<file path="src/rtl/fsm_burst_rd.sv">
// fsm_burst_rd: burst read sequencer with wait-state retry, timeout error, abort, busy and beat index
module fsm_burst_rd #(
  parameter int BURST_W = 4,
  parameter int TMO_W   = 8,
  parameter int TIMEOUT = 16
) (
  input  logic               clk,
  input  logic               rst_n,
  input  logic               go,
  input  logic [BURST_W-1:0] len,
  input  logic               ws,
  input  logic               abort,
  output logic               rd,
  output logic               ds,
  output logic               err,
  output logic               busy,
  output logic [BURST_W-1:0] beat
);
  typedef enum logic [2:0] {IDLE, READ, DLY, DONE, ERR} state_t;
  state_t state_q, state_d;
  logic [BURST_W-1:0] beat_q, beat_d, len_q, len_d;
  logic [TMO_W-1:0] wcnt_q, wcnt_d;
  logic rd_q, rd_d, ds_q, ds_d, err_q, err_d, busy_q, busy_d;
  // state, counters and outputs all register the next-state view
  always_ff @(posedge clk) begin
    if (!rst_n) begin
      state_q <= IDLE;
      beat_q  <= '0;
      len_q   <= '0;
      wcnt_q  <= '0;
      rd_q    <= 1'b0;
      ds_q    <= 1'b0;
      err_q   <= 1'b0;
      busy_q  <= 1'b0;
    end else begin
      state_q <= state_d;
      beat_q  <= beat_d;
      len_q   <= len_d;
      wcnt_q  <= wcnt_d;
      rd_q    <= rd_d;
      ds_q    <= ds_d;
      err_q   <= err_d;
      busy_q  <= busy_d;
    end
  end
  // next state: abort wins, a ws-high sample retries the beat until the timeout budget is spent
  always_comb begin
    state_d = state_q;
    beat_d  = beat_q;
    len_d   = len_q;
    wcnt_d  = wcnt_q;
    if (abort) begin
      state_d = IDLE;
      beat_d  = '0;
      wcnt_d  = '0;
    end else begin
      case (state_q)
        IDLE: if (go) begin
          state_d = READ;
          len_d   = len;
          beat_d  = '0;
          wcnt_d  = '0;
        end
        READ: state_d = DLY;
        DLY: if (!ws) begin
          wcnt_d  = '0;
          state_d = (beat_q == len_q) ? DONE : READ;
          beat_d  = (beat_q == len_q) ? beat_q : beat_q + 1'b1;
        end else begin
          state_d = (wcnt_q == TMO_W'(TIMEOUT - 1)) ? ERR : READ;
          wcnt_d  = (wcnt_q == TMO_W'(TIMEOUT - 1)) ? wcnt_q : wcnt_q + 1'b1;
        end
        DONE, ERR: state_d = IDLE;
        default: begin
          state_d = IDLE;
          beat_d  = '0;
          wcnt_d  = '0;
        end
      endcase
    end
  end
  // output decode from the next state so every strobe leaves a flop
  always_comb begin
    rd_d   = (state_d == READ) || (state_d == DLY);
    ds_d   = state_d == DONE;
    err_d  = state_d == ERR;
    busy_d = state_d != IDLE;
  end
  assign rd   = rd_q;
  assign ds   = ds_q;
  assign err  = err_q;
  assign busy = busy_q;
  assign beat = beat_q;
endmodule
</file>
<file path="config.mk">
export PLATFORM = asap7
export DESIGN_NAME = fsm_burst_rd
export DESIGN_NICKNAME = d
export VERILOG_FILES = /design/src/rtl/fsm_burst_rd.sv
export SDC_FILE = /design/constraint.sdc
export NUM_CORES = 1
export LEC_CHECK = 0
export BUFFER_PORTS_ARGS = -buffer_cell BUFx2_ASAP7_75t_R
export CORE_ASPECT_RATIO = 1.1
export CORE_UTILIZATION = 50
export CORNER = BC
export CTS_BUF_LIST = BUFx8_ASAP7_75t_R
export DETAILED_ROUTE_END_ITERATION = 10
export GPL_ROUTABILITY_DRIVEN = 0
export PLACE_DENSITY = 0.68
export REMOVE_ABC_BUFFERS = 1
export SLEW_MARGIN = 25
export SYNTH_ARGS = -nofsm -noshare
export SYNTH_HDL_FRONTEND = slang
export SYNTH_SLANG_ARGS = --single-unit
</file>
<file path="constraint.sdc">
# times in ps, capacitances in fF
create_clock -name clk -period 360 [get_ports clk]
set_input_delay 18 -clock clk [delete_from_list [all_inputs] [get_ports clk]]
set_output_delay 18 -clock clk [all_outputs]
set_load 2 [all_outputs]
</file>
==> reports/results.ini, run 1 <==
[floorplanning]
die_area_um2=62.3
fp-row-count=22
die_y_um=8.18
io_pins=17
initial_core_util=0.525
coreArea_um2=33.0
dieWidth_um=7.62

[routing]
wl_m3_um=121
routed-via-count=1098
wl_per_cell_um=1.36
viasPerCell=5.84
wirelength_um=256
drc=0
wl_m4_um=15
wl_m2_um=107
antenna_left=0
drt-initial-drc-count=7
drtPass1Iterations=2

[setup_path]
r2r-start=state_q[2]
r2r-end=beat[3]
path_class=register to register
worstPathRequired_ps=389
reg2reg_slack_ps=164
critPathLaunchType=register
crit_path_end_kind=register
worstPathArrival_ps=225
critPathMaxFanout=9
reg2regPathDepth=5

[final_layout]
instances_no_fill=188
n_antenna_cell=0
syn_to_final_growth_pct=11.9
fill_cells=196
nets=154
drive_gt1_frac=0.375

[timing]
worst_slack_ps=164
finClkSkew_ps=1.97
worst_pin_slew_ps=55.2
finalSetupTns_ps=0
relSlewSlack=0.827
fmax_mhz=5110
period_needed_ps=196
setup_violations=0
slew_violations=0
rsz0062_at_grt=false
fin_crit_sh=0.544
hold_viol=0

[global_routing]
first_global_vias=1081
gr-usage-all-layers=0.0552
grt_max_degree=14
grt_remaining_overflow=0
grt_pass1_wl_um=452

[min_path]
hold_path_end=len_q[3]
min-delay-start=len[3]
min_path_type=primary input to register
min_path_cells=2

[clocking]
clockBufferDepth=2
clk_latency_ps=35
ctsResizeCount=0
cts.sinks=22
ctsRootBufferMaster=BUFx8
cts_tree=done
htree_levels=1
ctsHoldBuffers=0
clkTransAtPathRegs_ps=13
post-cts-setup-buffers=0
cts_made_buffers=3

[placed_design]
hpwl_um=199
place_ws_ps=159
placement.io_buffers=16
dp.cells=184

[yosys]
syn_avg_cell_area_um2=0.132
synth.cell_area_um2=17.4
postSynthCellCount=131
ys_seq_area_frac=0.370
yosysWarnings=1
synth.distinct_cells=29
ys_seq_elements=22

[pwr]
seq_power_share=0.512
p_leak_nw=11.7
p_int_uw=145
ir_drop_v=0.00641
p_comb_frac=0.116
p_per_area_mw_per_mm2=9820
p_sw_uw=45.4
switching_share=0.239
clockPowerShare=0.372
power.total_uw=190

[run]
maxCapViolations=0

[run_status]
status=finished clean

## registers in the layout, summed over array words and instances, names as in the netlist
name,count
beat,4
busy,1
ds,1
len_q,4
rd,1
state_q,3
wcnt_q,8
## routing by layer
metal,track usage,vias to the layer above,share of wire
M1,-,473,-
M2,0.122,584,0.42
M3,0.102,29,0.47
M4,0.0199,12,0.059
M5,0.0280,0,0.047
M6,0,0,0
M7,0,-,0
## worst max path at each step
stage | start | end | slack [ps] | cells past startpoint
2_1_floorplan | state_q[2] | beat[3] | 168 | 5
3_3_place_gp | state_q[2] | beat[3] | 163 | 5
3_5_place_dp | state_q[2] | beat[3] | 159 | 5
4_1_cts | state_q[2] | beat[3] | 165 | 5
5_1_grt | state_q[2] | beat[3] | 157 | 5
6_report | state_q[2] | beat[3] | 164 | 5
## worst max-delay path, cell delays in order, from the launching register on
cell and delay (ps):
DFFHQNx1 59, AND4x2 42, AOI211x1 13, AO21x1 37, OAI21x1 16, AND3x2 21
## cells by family (layout without fill, tap and decap cells)
logic type,count (synthesis),count (layout),synth area share
AND/OR/NAND/NOR,45,45,0.254
AO/OA/AOI/OAI,35,35,0.230
buffers and inverters,24,37,0.100
flip-flops,22,22,0.370
XOR/XNOR,5,5,0.0462
## cell usage in the layout, fill, tap and decap left out, drive strengths merged
cell    count
OAI21      12
OR2         4
AOI21       2
AND2        6
OA211      11
NOR3        2
AOI211      1
AO32        1
AO21        5
NOR2        3
NAND2      12
XNOR2       4
INV        18
BUF        19
XOR2        1
OR5         2
AO22        1
AND3        4
OR3         6
NAND3       1
OA21        2
AND4        5
DFFHQN     22
## synth_stat cells
| cell type | number | area share |
|---|---|---|
| XNOR2x2 | 4 | 0.037 |
| AND2x2 | 6 | 0.030 |
| OA21x2 | 2 | 0.012 |
| OR5x1 | 2 | 0.013 |
| OR2x2 | 4 | 0.020 |
| NOR3x1 | 2 | 0.018 |
| BUFx4f | 1 | 0.0067 |
| INVx1 | 17 | 0.043 |
| NAND3x1 | 1 | 0.0092 |
| NOR2x1 | 3 | 0.015 |
| AOI21x1 | 2 | 0.013 |
| NAND2x1 | 11 | 0.055 |
| OAI21x1 | 12 | 0.081 |
| AO22x1 | 1 | 0.0076 |
| AO21x2 | 1 | 0.0059 |
| AND3x1 | 3 | 0.015 |
| XOR2x2 | 1 | 0.0092 |
| AO21x1 | 4 | 0.020 |
| AND4x2 | 2 | 0.013 |
| OA211x2 | 11 | 0.074 |
| AOI211x1 | 1 | 0.010 |
| BUFx6f | 6 | 0.050 |
| DFFHQNx1 | 22 | 0.37 |
| OR3x1 | 5 | 0.025 |
| OR3x2 | 1 | 0.0059 |
| AO32x1 | 1 | 0.0067 |
| AND3x2 | 1 | 0.0059 |
| AND4x1 | 3 | 0.018 |
| NAND2x2 | 1 | 0.0084 |
## per-stage QoR
step,hold slack (ps),area [um2],util
6_report,3.50,19.4,0.587
5_1_grt,3.12,19.4,0.587
4_1_cts,3.36,19.4,0.587
3_5_place_dp,39.6,18.8,0.569
3_3_place_gp,39.5,18.8,0.569
2_1_floorplan,20.9,16.4,-
## cell type report
| class | count | area [um2] | share of cell area |
|---|---|---|---|
| multi-input combinational | 85 | 9.20 | 0.474 |
| sequential | 22 | 6.42 | 0.331 |
| tap | 44 | 1.28 | 0.0661 |
| timing repair buffer | 16 | 1.17 | 0.0601 |
| inverter | 17 | 0.744 | 0.0383 |
| clock buffer | 3 | 0.525 | 0.0270 |
| clock inverter | 1 | 0.0729 | 0.00376 |
## power by group through the flow
stage | logic (mW) | clock network, mW | registers, mW
after floorplan | 0.0174 | 0 | 0.100
after global routing | 0.0233 | 0.0736 | 0.0977
after detailed placement | 0.0221 | 0 | 0.100
after CTS | 0.0223 | 0.0717 | 0.0976
after global placement | 0.0220 | 0 | 0.100
final | 0.0222 | 0.0708 | 0.0975
No activity file was read; power rests on OpenSTA's default activity.
==> inputs of run 2 (changes only) <==
==> constraint.sdc (replaced) <==
# times in ps, capacitances in fF
create_clock -name clk -period 190 [get_ports clk]
set_input_delay 9.5 -clock clk [delete_from_list [all_inputs] [get_ports clk]]
set_output_delay 9.5 -clock clk [all_outputs]
set_load 2 [all_outputs]
==> reports/results.ini, run 2 (same netlist as run 1, synthesis figures left out) <==
[floorplanning]
die_area_um2=62.3
coreArea_um2=33.0
io_pins=17
fp-row-count=22
initial_core_util=0.525
die_y_um=8.18
dieWidth_um=7.62

[final_layout]
n_antenna_cell=0
finalInstanceArea_um2=21.4
syn_to_final_growth_pct=23.5
layout_common_cells=22 x DFFHQNx1, 22 x BUFx2, 17 x INVx1, 17 x BUFx3, 12 x OAI21x1
largest_register=wcnt_q
drive_gt1_frac=0.461
fin_util=0.649
fill_cells=187
nets=177
largest_register_ffs=8

[clocking]
clk_latency_ps=35
post-cts-setup-buffers=0
clkTransAtPathRegs_ps=13
cts_made_buffers=3
clockBufferDepth=2
htree_levels=1
cts.sinks=22
ctsRootBufferMaster=BUFx8
cts_tree=done

[placed_design]
placement.io_buffers=16
place_ws_ps=5.59
hpwl_um=227
dpl_cell_area_um2=20.3

[global_routing]
gr-usage-all-layers=0.0598
grt_remaining_overflow=0
grt_pass1_wl_um=494
first_global_vias=1203
grt_max_degree=13

[setup_path]
reg2reg_slack_ps=6
path_class=register to register
r2r-end=wcnt_q[4]
critPathLaunchType=register
critPathMaxFanout=8
crit_path_end_kind=register
worstPathRequired_ps=221
reg2regPathDepth=6
r2r-start=state_q[0]
worstPathArrival_ps=215

[min_path]
min-delay-start=len[3]
min_path_cells=3
hold_path_end=len_q[3]
min_path_type=primary input to register

[pwr]
ir_drop_v=0.0104
p_per_area_mw_per_mm2=18000
p_leak_nw=14.5
power.total_uw=386

[routing]
wirelength_um=283
wl_m4_um=14
viasPerCell=5.76
drtPass1Iterations=4
antenna_left=0
routed-via-count=1215
wl_m2_um=117
drt-initial-drc-count=34
drc=0
wl_per_cell_um=1.34
wl_m3_um=140

[timing]
period_needed_ps=184
fmax_mhz=5440
worst_pin_slew_ps=48.1
relSlewSlack=0.850
hold_viol=0
setup_violations=0
hold_slack_ps=6.17
finClkSkew_ps=1.40
rsz0062_at_grt=false
slew_violations=0
fin_crit_sh=0.968
worst_slack_ps=6.13

[run_status]
status=finished clean

[run]
maxCapViolations=0

run 2: worst max path at each step:
stage                from         to  cells after the start  slack, ps
2_1_floorplan  state_q[2]    beat[3]                      5         -2
3_3_place_gp   state_q[0]  wcnt_q[4]                      6          7
3_5_place_dp   state_q[0]  wcnt_q[4]                      6          6
4_1_cts        state_q[0]  wcnt_q[4]                      6          6
5_1_grt        state_q[0]  wcnt_q[4]                      6        0.4
6_report       state_q[0]  wcnt_q[4]                      6          6
run 2: worst max-delay path: stages, from the launching register on:
cell,delay [ps]
DFFHQNx1,48
BUFx3,21
INVx1,7
AO22x1,22
AO21x1,33
OA211x2,31
AO21x2,18
run 2: metrics by stage:
stage	cells	setup TNS, ps
finish	211	0
floorplan	124	-3.97
global route	211	0
CTS	211	0
detailed placement	201	0
global placement	201	0
run 2: cell type report:
class | count | area (um2) | area share
inverter | 17 | 0.744 | 0.0347
timing repair buffer | 39 | 3.09 | 0.144
clock buffer | 4 | 0.700 | 0.0327
sequential | 22 | 6.42 | 0.299
tap | 44 | 1.28 | 0.0599
multi-input combinational | 85 | 9.20 | 0.429
run 2: layer usage:
layer,share of wire,up-vias,global-route usage
M1,-,519,-
M2,0.41,643,0.132
M3,0.49,41,0.117
M4,0.049,12,0.0179
M5,0.039,0,0.0260
M6,0,0,0
M7,0,-,0
run 2: what timing repair did:
item,CTS,global route
hold endpoints to repair,6,0
hold buffers,6,0
resized for setup,0,0
run 2: power breakdown:
group | switching (mW) | internal, mW | total (mW) | leakage (nW)
logic | 0.0247 | 0.0249 | 0.0496 | 10.2
registers | 0.00329 | 0.180 | 0.183 | 3.61
clock network | 0.0575 | 0.0953 | 0.153 | 0.609
